**src/rtl/fifo_wr_arbiter_if.sv**
```systemverilog
// rtl/fifo_wr_arbiter_if.sv - producer/FIFO-write-side signal bundle for fifo_wr_arbiter
interface fifo_wr_arbiter_if #(
  parameter int NUM_REQ    = 4,
  parameter int DATA_WIDTH = 32
);
  localparam int ID_W = (NUM_REQ > 1) ? $clog2(NUM_REQ) : 1;

  logic [NUM_REQ-1:0]            req;
  logic [NUM_REQ*DATA_WIDTH-1:0] req_data;
  logic                          fifo_full;
  logic [NUM_REQ-1:0]            grant;
  logic [NUM_REQ-1:0]            ack;
  logic                          fifo_wr_en;
  logic [DATA_WIDTH-1:0]         fifo_data_in;
  logic                          busy;
  logic [ID_W-1:0]               owner_id;

  modport master (
    input  req, req_data, fifo_full,
    output grant, ack, fifo_wr_en, fifo_data_in, busy, owner_id
  );

  modport slave (
    output req, req_data, fifo_full,
    input  grant, ack, fifo_wr_en, fifo_data_in, busy, owner_id
  );
endinterface

```
**src/rtl/fifo_wr_arbiter.sv**
```systemverilog
// rtl/fifo_wr_arbiter.sv - round-robin burst arbiter sharing one FIFO write port
module fifo_wr_arbiter #(
  parameter int NUM_REQ    = 4,
  parameter int DATA_WIDTH = 32,
  parameter int BURST_LEN  = 8
) (
  input  logic              clk,
  input  logic              rst,
  fifo_wr_arbiter_if.master bus
);
  localparam int ID_W  = (NUM_REQ > 1) ? $clog2(NUM_REQ) : 1;
  localparam int CNT_W = $clog2(BURST_LEN) + 1;

  typedef enum logic {IDLE, BURST} state_t;

  state_t             state_q, state_d;
  logic [NUM_REQ-1:0] grant_q, grant_d;
  logic [ID_W-1:0]    owner_q, owner_d;
  logic               busy_q, busy_d;
  logic [ID_W-1:0]    rr_ptr_q, rr_ptr_d;
  logic [CNT_W-1:0]   beat_cnt_q, beat_cnt_d;

  logic [ID_W-1:0]    sel;
  logic               sel_vld;
  logic [ID_W:0]      idx;
  logic               beat;
  logic               last_beat;
  logic [ID_W-1:0]    next_ptr;

  // First asserted request at or above rr_ptr, wrapping around.
  always_comb begin
    sel     = '0;
    sel_vld = 1'b0;
    idx     = '0;
    for (int k = 0; k < NUM_REQ; k++) begin
      idx = {1'b0, rr_ptr_q} + (ID_W+1)'(k);
      if (idx >= (ID_W+1)'(NUM_REQ)) begin
        idx = idx - (ID_W+1)'(NUM_REQ);
      end
      if (!sel_vld && bus.req[idx[ID_W-1:0]]) begin
        sel     = idx[ID_W-1:0];
        sel_vld = 1'b1;
      end
    end
  end

  // A word offered while reset is asserted must not reach the FIFO.
  assign beat      = (state_q == BURST) && bus.req[owner_q] && !bus.fifo_full && !rst;
  assign last_beat = beat && (beat_cnt_q == CNT_W'(BURST_LEN - 1));
  assign next_ptr  = (owner_q == ID_W'(NUM_REQ - 1)) ? '0 : owner_q + ID_W'(1);

  always_comb begin
    bus.fifo_data_in = '0;
    for (int i = 0; i < NUM_REQ; i++) begin
      if (owner_q == ID_W'(i)) begin
        bus.fifo_data_in = bus.req_data[i*DATA_WIDTH +: DATA_WIDTH];
      end
    end
  end

  assign bus.grant      = grant_q;
  assign bus.ack        = grant_q & {NUM_REQ{beat}};
  assign bus.fifo_wr_en = beat;
  assign bus.busy       = busy_q;
  assign bus.owner_id   = owner_q;

  always_comb begin
    state_d    = state_q;
    grant_d    = grant_q;
    owner_d    = owner_q;
    busy_d     = busy_q;
    rr_ptr_d   = rr_ptr_q;
    beat_cnt_d = beat_cnt_q;
    case (state_q)
      IDLE: begin
        if (sel_vld) begin
          grant_d      = '0;
          grant_d[sel] = 1'b1;
          owner_d      = sel;
          busy_d       = 1'b1;
          beat_cnt_d   = '0;
          state_d      = BURST;
        end
      end
      BURST: begin
        // Release and completion both hand priority to the next index.
        if (!bus.req[owner_q] || last_beat) begin
          grant_d    = '0;
          owner_d    = '0;
          busy_d     = 1'b0;
          beat_cnt_d = '0;
          rr_ptr_d   = next_ptr;
          state_d    = IDLE;
        end else if (beat) begin
          beat_cnt_d = beat_cnt_q + CNT_W'(1);
        end
      end
      default: state_d = IDLE;
    endcase
  end

  always_ff @(posedge clk) begin
    if (rst) begin
      state_q    <= IDLE;
      grant_q    <= '0;
      owner_q    <= '0;
      busy_q     <= 1'b0;
      rr_ptr_q   <= '0;
      beat_cnt_q <= '0;
    end else begin
      state_q    <= state_d;
      grant_q    <= grant_d;
      owner_q    <= owner_d;
      busy_q     <= busy_d;
      rr_ptr_q   <= rr_ptr_d;
      beat_cnt_q <= beat_cnt_d;
    end
  end
endmodule

```
**src/flat_wrapper.sv**
```systemverilog
// flat-port wrapper written by rule: the top's interface ports become plain ports
module fifo_wr_arbiter_flat 
#(
  parameter int NUM_REQ    = 4,
  parameter int DATA_WIDTH = 32,
  parameter int BURST_LEN  = 8
)
  (clk, rst, bus_req, bus_req_data, bus_fifo_full, bus_grant, bus_ack, bus_fifo_wr_en, bus_fifo_data_in, bus_busy, bus_owner_id);
  fifo_wr_arbiter_if #(.NUM_REQ(NUM_REQ), .DATA_WIDTH(DATA_WIDTH)) bus_i ();
  input  logic clk;
  input  logic rst;
  input wire logic [$bits(bus_i.req)-1:0] bus_req;
  input wire logic [$bits(bus_i.req_data)-1:0] bus_req_data;
  input wire logic [$bits(bus_i.fifo_full)-1:0] bus_fifo_full;
  output wire logic [$bits(bus_i.grant)-1:0] bus_grant;
  output wire logic [$bits(bus_i.ack)-1:0] bus_ack;
  output wire logic [$bits(bus_i.fifo_wr_en)-1:0] bus_fifo_wr_en;
  output wire logic [$bits(bus_i.fifo_data_in)-1:0] bus_fifo_data_in;
  output wire logic [$bits(bus_i.busy)-1:0] bus_busy;
  output wire logic [$bits(bus_i.owner_id)-1:0] bus_owner_id;
  assign bus_i.req = bus_req;
  assign bus_i.req_data = bus_req_data;
  assign bus_i.fifo_full = bus_fifo_full;
  assign bus_grant = bus_i.grant;
  assign bus_ack = bus_i.ack;
  assign bus_fifo_wr_en = bus_i.fifo_wr_en;
  assign bus_fifo_data_in = bus_i.fifo_data_in;
  assign bus_busy = bus_i.busy;
  assign bus_owner_id = bus_i.owner_id;
  fifo_wr_arbiter #(.NUM_REQ(NUM_REQ), .DATA_WIDTH(DATA_WIDTH), .BURST_LEN(BURST_LEN)) u_core (.clk(clk), .rst(rst), .bus(bus_i));
endmodule
```
**config.mk**
```make
export PLATFORM = ihp-sg13g2
export DESIGN_NAME = fifo_wr_arbiter_flat
export DESIGN_NICKNAME = d
export VERILOG_FILES = /design/src/rtl/fifo_wr_arbiter_if.sv /design/src/rtl/fifo_wr_arbiter.sv /design/src/flat_wrapper.sv
export SDC_FILE = /design/constraint.sdc
export NUM_CORES = 1
export LEC_CHECK = 0
export ABC_AREA = 1
export CAP_MARGIN = 20
export CELL_PAD_IN_SITES_DETAIL_PLACEMENT = 1
export CELL_PAD_IN_SITES_GLOBAL_PLACEMENT = 1
export CORE_ASPECT_RATIO = 1.2
export CORE_UTILIZATION = 41
export DETAILED_ROUTE_END_ITERATION = 16
export DONT_BUFFER_PORTS = 1
export PLACE_DENSITY_LB_ADDON = 0.05
export SETUP_SLACK_MARGIN = 0.15
export SKIP_CTS_REPAIR_TIMING = 1
export SYNTH_ARGS = -nofsm -noshare
export SYNTH_HDL_FRONTEND = slang
export SYNTH_SLANG_ARGS = --single-unit
```
**constraint.sdc**
```tcl
create_clock -name clk -period 1.35 [get_ports clk]
set_clock_uncertainty 0.1 [all_clocks]
set_input_delay 0.0675 -clock clk [delete_from_list [all_inputs] [get_ports clk]]
set_output_delay 0.0675 -clock clk [all_outputs]
set_load 0.1 [all_outputs]
```
==> results_dict.tcl, run 1 <==
set metrics [dict create \
    status "stopped before the end" \
    lastStage "5_1_grt" \
    stop_error "[ERROR DPL-0033] detailed placement checks failed during check placement." \
    ys_types 20 \
    synth_cells 259 \
    dp_hpwl_um 10100 \
    synth.area.top_cells "a22oi_1, dfrbpq_1, nand2_1, nor2_1, inv_1" \
    cts-buffers-inserted 3 \
    grt_antenna_before_repair 0 \
    die_w_um 111 \
    synth_area_leader_cell "a22oi_1" \
    start_util_pct 43.1 \
    gp_congestion 0.553 \
    synth_top_area_share_pct 25.4 \
    yosys.area_share.xor_xnor_pct 1.54 \
    cts-root-buf "buf_4" \
    worstEpCategory "register input" \
    h-tree-depth 1 \
    clockBufferDepth 2 \
    synth_area_per_cell_um2 10.9 \
    clock_sinks 14 \
    row_count 23 \
    grt_max_degree 12 \
    synth-simple-area-share_pct 35.2 \
    io_buffer_count 0 \
    pin_count 179 \
    yosysWarnings 1 \
    synth-compound-area-share_pct 30.0 \
    synth.area.mux_share_pct 0 \
    crit_endpoint "u_core.bus.grant[1]$_SDFFE_PP0P_/D" \
    pre_cts_ws_ns -0.0477 \
    ys_seq_elements 14 \
    synth_comb_area_leader "simple AND/OR/NAND/NOR gates" \
    synthFlopType "dfrbpq_1" \
    yosysSeqAreaShare_pct 24.3 \
    netlist_area_mm2 0.00282 \
    fp.dieH_um 126 \
]
## through the flow
stage,area [um2],cells,setup TNS [ns]
after floorplan,3070,272,0
after global placement,4120,329,0
after detailed placement,4120,329,-0.144
after CTS,4170,333,-1.66
## cells in the mapped netlist, types with 2 or more instances
cell type	count
nor2_1	22
inv_1	20
a22oi_1	66
o21ai_1	3
dfrbpq_1	14
nand3_1	4
nor2b_1	10
nand2_2	3
nor3_1	5
nand2_1	73
buf_1	13
nand4_1	3
nor2_2	6
a21oi_1	10
xnor2_1	2
## cell families after synthesis
family                    count (synthesis)
AOI/OAI and AO/OA                        80
xor gates and xnor gates                  3
and+or+nand+nor                         126
other                                     1
DFF                                      14
buffers and inverters                    35
==> run 2: changes to the inputs <==
CELL_PAD_IN_SITES_DETAIL_PLACEMENT = default   (was 1)
CELL_PAD_IN_SITES_GLOBAL_PLACEMENT = default   (was 1)
CORE_AREA = 18 18 109 112   (was default)
CORE_ASPECT_RATIO = default   (was 1.2)
CORE_UTILIZATION = default   (was 41)
DIE_AREA = 0 0 127 130   (was default)
PLACE_DENSITY_LB_ADDON = 0.15   (was 0.05)
SETUP_SLACK_MARGIN = default   (was 0.15)
==> run 2 against run 1 <==
  * The flow now finishes, with violations (max-fanout violations)
  * Area after synthesis unchanged
  * Synthesized cell count did not move
==> results_dict.tcl, run 2 <==
set metrics [dict create \
    drc 0 \
    synth_top_area_share_pct 25.4 \
    io_buffer_count 0 \
    h-tree-depth 1 \
    wl_per_cell_um 31.0 \
    period_minus_slack_ns 1.28 \
    worstSetupEndpoint "bus_fifo_data_in[29]" \
    vdd_drop_max_uv 10600 \
    synth.top_cells.by_count "nand2_1, a22oi_1, nor2_1, inv_1, dfrbpq_1" \
    drive_gt1_share_pct 27.5 \
    start_util_pct 34.3 \
    grt-ovfl-total 0 \
    tritoncts "done" \
    fin_area_mm2 0.00424 \
    clockBufferDepth 2 \
    grt_pass1_vias 1992 \
    cap_viol_max_count 0 \
    critPathCaptureType "output port" \
    dp_hpwl_um 9490 \
    r2r_slack_ns 0.09 \
    vias 2140 \
    grt_antenna_before_repair 0 \
    setup_viol 0 \
    fin_ws_ns 0.0676 \
    min_period_over_period_pct 95.0 \
    synthFlopType "dfrbpq_1" \
    clock_sinks 14 \
    nWellTaps 0 \
    fin_nets 478 \
    cts-root-buf "buf_4" \
    pin_count 179 \
    fp.dieH_um 130 \
    synth_most_common_cell "nand2_1" \
    die_w_um 127 \
    gp_congestion 0.589 \
    reg2regPathDepth 11 \
    clkTransAtPathRegs_ns 0.05 \
    row_count 24 \
    diodes 0 \
    rsz0062_at_grt "true" \
    hold_class "input pin to flip-flop" \
    yosysWarnings 1 \
    grt_max_degree 12 \
    cp_max_fo 8 \
    r2r_end "u_core.bus.grant[1]$_SDFFE_PP0P_" \
    total_power_mw 4.47 \
    drt_iter0_markers 123 \
    cellPowerDensity_mw_per_mm2 1050 \
    layout_commonest_cell "nand2_1" \
    max-slew-margin-rel_pct 81.4 \
    via_per_inst 6.26 \
    report.final.slew_viol_count 0 \
    first_pass_iters 4 \
    pre_cts_ws_ns 0.0456 \
    failed_checks "max-fanout violations" \
    r2r_start "u_core.rr_ptr_q[0]$_SDFFE_PP0P_" \
    cts-buffers-inserted 3 \
    grt.total_usage_pct 7.96 \
    antenna_left 0 \
    worstPathRequired_ns 1.18 \
    syn_to_final_growth_pct 50.3 \
    grt_pass1_wl_um 14900 \
    final_cell_mix "nand2_1, a22oi_1, buf_8, buf_1, inv_1" \
    status "complete, but fails checks" \
    worst_pin_slew_ns 0.466 \
    place_area_mm2 0.00396 \
    ys_types 20 \
    synth_cells 259 \
    hold_violations 0 \
    worstSetupPathType "flip-flop to output port" \
    clock.fmax_mhz 780 \
    core_mm2 0.00823 \
    drv_fanout 1 \
    yosysSeqAreaShare_pct 24.3 \
    ys_seq_elements 14 \
    synth_area_leader_cell "a22oi_1" \
    cp-start-kind "flip-flop" \
    critPathLaunch "u_core.bus.owner_id[0]$_SDFFE_PP0P_" \
    synth.area.top_cells "a22oi_1, dfrbpq_1, nand2_1, nor2_1, inv_1" \
    cp_data_arrival_time_ns 1.11 \
    clock_latency_ns 0.17 \
    routed_wl_um 10600 \
    netlist_area_mm2 0.00282 \
    die_area_mm2 0.0165 \
    power.leakage_nw 279 \
    synth_area_per_cell_um2 10.9 \
]
==> run 2: cell counts after synthesis <==
Identical to the previous run, type by type.
==> run 2: final cells by class <==
cell class / instances / area (um2)
inverter: 21 / 132
tie: 14 / 102
fill: 516 / 3990
timing repair buffer: 80 / 1310
clock buffer: 4 / 50.8
multi-input combinational: 209 / 1960
sequential: 14 / 693
==> run 2: cells by family (layout without fill, tap and decap cells) <==
group	Yosys count	count (layout)	share of synthesized area (%)
AOI/OAI and AO/OA	80	80	30.0
xor gates and xnor gates	3	3	1.54
buffers and inverters	35	105	8.68
DFF	14	14	24.3
other	1	14	0.257
and+or+nand+nor	126	126	35.2
==> run 2: through the flow <==
step	cells	utilization (%)	TNS, ns	hold slack, ns
final	342	51.5	0	0.128
after global routing	342	51.5	-0.00946	0.153
after CTS	334	48.7	-1.26	-0.163
after detailed placement	330	48.1	0	0.0288
after global placement	330	48.1	0	0.0263
after floorplan	272	-	0	0.155
==> run 2: worst min path at each step <==
stage	cells past startpoint	slack [ns]	start	end
finish	5	0.13	bus_req[1]	u_core.beat_cnt_q[0]$_SDFFE_PP0P_
global route	5	0.15	bus_req[3]	u_core.beat_cnt_q[0]$_SDFFE_PP0P_
CTS	1	-0.16	rst	u_core.state_q$_SDFF_PP0_
detailed placement	1	0.03	rst	u_core.state_q$_SDFF_PP0_
global placement	1	0.03	rst	u_core.state_q$_SDFF_PP0_
floorplan	2	0.16	u_core.beat_cnt_q[3]$_SDFFE_PP0P_	u_core.beat_cnt_q[3]$_SDFFE_PP0P_
==> run 2: layer usage <==
layer / routed length [um] / GRT usage, %
Metal2: 5330 / 19.6
Metal3: 4820 / 12.8
Metal4: 432 / 0.139
Metal5: 0 / 0
==> run 2: critical path: stages, from the launching register on <==
cell      delay (ns)
dfrbpq_2        0.22
nor2_2          0.13
buf_2           0.14
buf_2           0.14
a22oi_1         0.09
nand2_1         0.06
buf_4           0.17
==> run 2: power by group <==
part	switching (mW)	total, mW	internal [mW]
Sequential	0.0473	0.710	0.663
Clock	0.0829	0.173	0.0903
Combinational	2.36	3.59	1.22
Power figures use the tool's default switching activity.
==> run 3: changes to the inputs <==
--- a/constraint.sdc
+++ b/constraint.sdc
@@ -4,2 +4,2 @@
 set_output_delay 0.0675 -clock clk [all_outputs]
-set_load 0.1 [all_outputs]
+set_load 0.02 [all_outputs]
==> run 3 against run 2 <==
  * The run ends with negative hold slack unresolved
  * Hold slack worse by 0.29 ns
  * Register-to-register slack is essentially flat
  * Critical path depth rose by 7
  * Total power fell by 50%
  * Critical endpoint is now u_core.bus.grant[3]$_SDFFE_PP0P_
==> results_dict.tcl, run 3 (same netlist as run 2, synthesis figures left out) <==
set metrics [dict create \
    clockBufferDepth 2 \
    cts-buffers-inserted 3 \
    core_mm2 0.00823 \
    hold_class "input pin to flip-flop" \
    drv_fanout 0 \
    via_per_inst 6.72 \
    cellPowerDensity_mw_per_mm2 687 \
    cp_max_fo 8 \
    r2r_start "u_core.rr_ptr_q[0]$_SDFFE_PP0P_" \
    vdd_drop_max_uv 16500 \
    dp_hpwl_um 8540 \
    clock_latency_ns 0.17 \
    syn_to_final_growth_pct 15.3 \
    total_power_mw 2.24 \
    routed_wl_um 9880 \
    cap_viol_max_count 0 \
    drive_gt1_share_pct 19.6 \
    gp_congestion 0.514 \
    first_pass_iters 4 \
    row_count 24 \
    grt_antenna_before_repair 0 \
    grt_max_degree 12 \
    hold_ws_ns -0.158 \
    fin_nets 433 \
    status "complete, but fails checks" \
    grt_pass1_wl_um 13800 \
    grt.total_usage_pct 7.26 \
    worstHoldStart "rst" \
    cts-root-buf "buf_4" \
    wl_per_cell_um 33.4 \
    grt_pass1_vias 1859 \
    layout_commonest_cell "a22oi_1" \
    place_area_mm2 0.00306 \
    clkTransAtPathRegs_ns 0.05 \
    diodes 0 \
    min_period_over_period_pct 94.4 \
    pin_count 179 \
    drt_iter0_markers 109 \
    start_util_pct 34.3 \
    h-tree-depth 1 \
    period_minus_slack_ns 1.27 \
    setup_viol 0 \
    tritoncts "done" \
    cp-start-kind "flip-flop" \
    drc 0 \
    failed_checks "negative hold slack" \
    clock.fmax_mhz 785 \
    final_cell_mix "a22oi_1, nand2_1, inv_1, nand2_2, nor2_1" \
    grt-ovfl-total 0 \
    cp_data_arrival_time_ns 1.23 \
    finalSetupTns_ns 0 \
    fp.dieH_um 130 \
    whs_endpoint "u_core.bus.owner_id[0]$_SDFFE_PP0P_" \
    min_path_cells 1 \
    worstPathRequired_ns 1.31 \
    fillers 562 \
    antenna_left 0 \
    multi_input_area_mm2 0.00197 \
    reg2regPathDepth 13 \
    vias 1988 \
    power.leakage_nw 318 \
    report.final.slew_viol_count 0 \
    die_w_um 127 \
    max-slew-margin-rel_pct 92.6 \
    nWellTaps 0 \
    fin_area_mm2 0.00326 \
    die_area_mm2 0.0165 \
    r2r_end "u_core.bus.grant[3]$_SDFFE_PP0P_" \
    r2r_slack_ns 0.08 \
    critPathCaptureType "flip-flop" \
    worstSetupPathType "flip-flop to flip-flop" \
    seq_area_um2 693 \
    hold_violations 12 \
    clock_sinks 14 \
    worst_pin_slew_ns 0.184 \
    io_buffer_count 0 \
]
-- run 3: cell types whose count changed in the layout (fill, tap and decap cells not counted), moves of 4 or more --
cell / delta
buf_2: +8
buf_4: -7
nand2_2: +11
nor2b_2: -4
nor2b_1: +4
nand2_1: -11
buf_8: -38
buf_1: -9
-- run 3: critical path: stages, from the launching register on --
cell	delay, ns
dfrbpq_2	0.21
buf_8	0.09
inv_8	0.03
nand2_1	0.04
nand2_2	0.06
nand2_1	0.06
inv_1	0.04
nor2_2	0.08
nand2_1	0.07
nand3_1	0.07
nand3_1	0.14
nor2b_1	0.08
nor2b_1	0.04
nor2b_1	0.05
-- run 3: power by group --
| group | internal (mW) | total (mW) | switching (mW) |
|---|---|---|---|
| clock network | 0.0821 | 0.166 | 0.0832 |
| registers | 0.663 | 0.735 | 0.0718 |
| logic | 0.434 | 1.34 | 0.902 |
-- run 3: metal layers --
metal	track usage [%]	part of all wire [%]	up-vias	wire, um
Metal5	0	0.010	-	1
Metal1	-	-	978	-
Metal3	11.6	46	86	4530
Metal4	0.111	4.1	2	409
Metal2	18.0	50	922	4940
-- run 3: through the flow --
| stage | std cells | worst slack [ns] | utilization, % |
|---|---|---|---|
| after floorplan | 272 | 0.103 | - |
| after global placement | 291 | 0.0482 | 37.2 |
| after detailed placement | 291 | 0.0161 | 37.2 |
| after CTS | 294 | -0.162 | 37.7 |
| after global routing | 296 | -0.0137 | 39.6 |
| final | 296 | 0.0756 | 39.6 |
-- run 3: cell type report --
class,count,share of cell area [%]
Timing Repair Buffer,35,9.92
Sequential cell,14,21.3
Tie cell,14,3.12
Inverter,21,3.90
Clock buffer,3,1.34
Multi-Input combinational cell,209,60.4
-- run 3: worst max path at each step --
stage | startpoint | cells after the start | slack (ns) | endpoint
CTS | u_core.bus.owner_id[0]$_SDFFE_PP0P_ | 7 | -0.16 | bus_fifo_data_in[5]
detailed placement | u_core.rr_ptr_q[0]$_SDFFE_PP0P_ | 12 | 0.02 | u_core.bus.grant[1]$_SDFFE_PP0P_
finish | u_core.rr_ptr_q[0]$_SDFFE_PP0P_ | 13 | 0.08 | u_core.bus.grant[3]$_SDFFE_PP0P_
global route | u_core.rr_ptr_q[0]$_SDFFE_PP0P_ | 13 | -0.01 | u_core.bus.grant[2]$_SDFFE_PP0P_
global placement | u_core.rr_ptr_q[0]$_SDFFE_PP0P_ | 12 | 0.05 | u_core.bus.grant[1]$_SDFFE_PP0P_
floorplan | u_core.bus.owner_id[0]$_SDFFE_PP0P_ | 11 | 0.10 | u_core.bus.grant[1]$_SDFFE_PP0P_
==> run 4: changes to the inputs <==
clock period = 1.54 ns   (was 1.35 ns; I/O delays follow)
==> run 4 against run 3 <==
  * Design area decreased by 5.2%
  * Critical endpoint is now bus_fifo_data_in[25]
  * Highest routed layer is now Metal4
  * The flow finishes with violations (negative hold slack, max-fanout violations)
  * Sequential power decreased by 13%
  * Register-to-register slack improved by 0.06 ns
  * Critical path type is now flip-flop to output port
==> results_dict.tcl, run 4 (same netlist as run 2, synthesis figures left out) <==
set metrics [dict create \
    status "complete, but fails checks" \
    failed_checks "negative hold slack, max-fanout violations" \
    die_area_mm2 0.0165 \
    report.final.slew_viol_count 0 \
    metal3_usage_pct 11.8 \
    dp_hpwl_um 8530 \
    place_area_mm2 0.00302 \
    pin_count 179 \
    vias 1965 \
    antenna_left 0 \
    grt_util_metal2_pct 17.9 \
    wl_per_cell_um 33.0 \
    seqPwrFrac_pct 34.4 \
    cp-start-kind "flip-flop" \
    cts-buffers-inserted 3 \
    cap_viol_max_count 0 \
    gp_congestion 0.517 \
    die_w_um 127 \
    worstSetupPathType "flip-flop to output port" \
    max-slew-margin-rel_pct 92.6 \
    final_cell_mix "nand2_1, a22oi_1, nor2_1, inv_1, buf_1" \
    vdd_drop_max_uv 8940 \
    via_per_inst 6.78 \
    hold_violations 4 \
    fin_area_mm2 0.00308 \
    syn_to_final_growth_pct 9.25 \
    start_util_pct 34.3 \
    clkTransAtPathRegs_ns 0.05 \
    routed_wl_um 9580 \
    fin_nets 427 \
    cts-root-buf "buf_4" \
    worstPathRequired_ns 1.36 \
    diodes 0 \
    netSwitchingFraction_pct 47.8 \
    fp.dieH_um 130 \
    h-tree-depth 1 \
    setup_viol 0 \
    drv_fanout 1 \
    comb_power_share_pct 57.6 \
    drive_gt1_share_pct 7.59 \
    rsz0062_at_grt "false" \
    grt_max_degree 12 \
    power.leakage_nw 328 \
    tritoncts "done" \
    clkPwrFrac_pct 7.9 \
    hold_ws_ns -0.00807 \
    drc 0 \
    critPathCaptureType "output port" \
    row_count 24 \
    p_switching_mw 0.884 \
    grt_pass1_wl_um 13800 \
    io_buffer_count 0 \
    clock_sinks 14 \
    cell_internal_pwr_mw 0.967 \
    grt_use_metal4_pct 0.0836 \
    hold_class "input pin to flip-flop" \
    grt_antenna_before_repair 0 \
    final_core_util_pct 37.5 \
    clock_latency_ns 0.18 \
    worst_pin_slew_ns 0.186 \
    grt-ovfl-total 0 \
    clock.fmax_mhz 707 \
    clockBufferDepth 2 \
    core_mm2 0.00823 \
    grt.total_usage_pct 7.28 \
    grt_busiest_layer "Metal2" \
    grt_pass1_vias 1881 \
    first_pass_iters 4 \
    cp_data_arrival_time_ns 1.24 \
    cp_max_fo 8 \
    nWellTaps 0 \
    period_minus_slack_ns 1.41 \
    cellPowerDensity_mw_per_mm2 600 \
    min_period_over_period_pct 91.8 \
    finalSetupTns_ns 0 \
    layout_commonest_cell "nand2_1" \
    drt_iter0_markers 164 \
]
==> run 4: cell types whose count changed in the layout (fill, tap and decap cells not counted), moves of 3 or more <==
cell,change
nor2_2,-3
dfrbpq_1,+4
buf_1,+4
dfrbpq_2,-4
nand2_2,-17
nor2_1,+3
buf_2,-8
nand2_1,+17
==> run 4: per-stage QoR <==
stage                     worst slack, ns  power, mW  instances
after detailed placement            0.166       1.70        286
after floorplan                     0.293       1.48        272
final                               0.127       1.85        290
after global routing             0.000300       1.98        290
after global placement              0.205       1.71        286
after CTS                         -0.0123       1.85        289
==> run 4: final cells by class <==
cell class,count,area [um2]
fill,564,5150
timing repair buffer,29,241
clock buffer,3,43.5
sequential,14,686
inverter,21,127
tie,14,102
multi-input combinational,209,1890
==> run 4: path summary, 6_finish.rpt <==
path	cells past startpoint	slack (ns)	to	from
setup / recovery	6	0.13	bus_fifo_data_in[25]	u_core.bus.owner_id[1]$_SDFFE_PP0P_
hold / removal	3	-0.008	u_core.rr_ptr_q[1]$_SDFFE_PP0P_	rst
setup reg to reg	11	0.14	u_core.bus.grant[1]$_SDFFE_PP0P_	u_core.rr_ptr_q[0]$_SDFFE_PP0P_
hold reg to reg	2	0.18	u_core.beat_cnt_q[3]$_SDFFE_PP0P_	u_core.beat_cnt_q[3]$_SDFFE_PP0P_
==> run 4: layer usage <==
| layer | part of all wire, % | wire length, um |
|---|---|---|
| Metal2 | 48 | 4580 |
| Metal4 | 4.6 | 441 |
| Metal3 | 48 | 4550 |
| Metal5 | 0 | 0 |
==> run 4: power by group through the flow <==
stage          logic [mW]  registers (mW)  clock network, mW
4_1_cts              1.06           0.640              0.154
5_1_grt              1.17           0.646              0.162
6_report             1.07           0.637              0.147
3_3_place_gp         1.06           0.646                  0
3_5_place_dp         1.06           0.647                  0
2_1_floorplan       0.842           0.640                  0
==> run 4: worst max-delay path, stage by stage (launching register included) <==
cell      delay, ns
dfrbpq_1       0.23
nor2_2         0.08
buf_1          0.15
buf_1          0.18
buf_1          0.18
a22oi_1        0.10
nand2_1        0.13
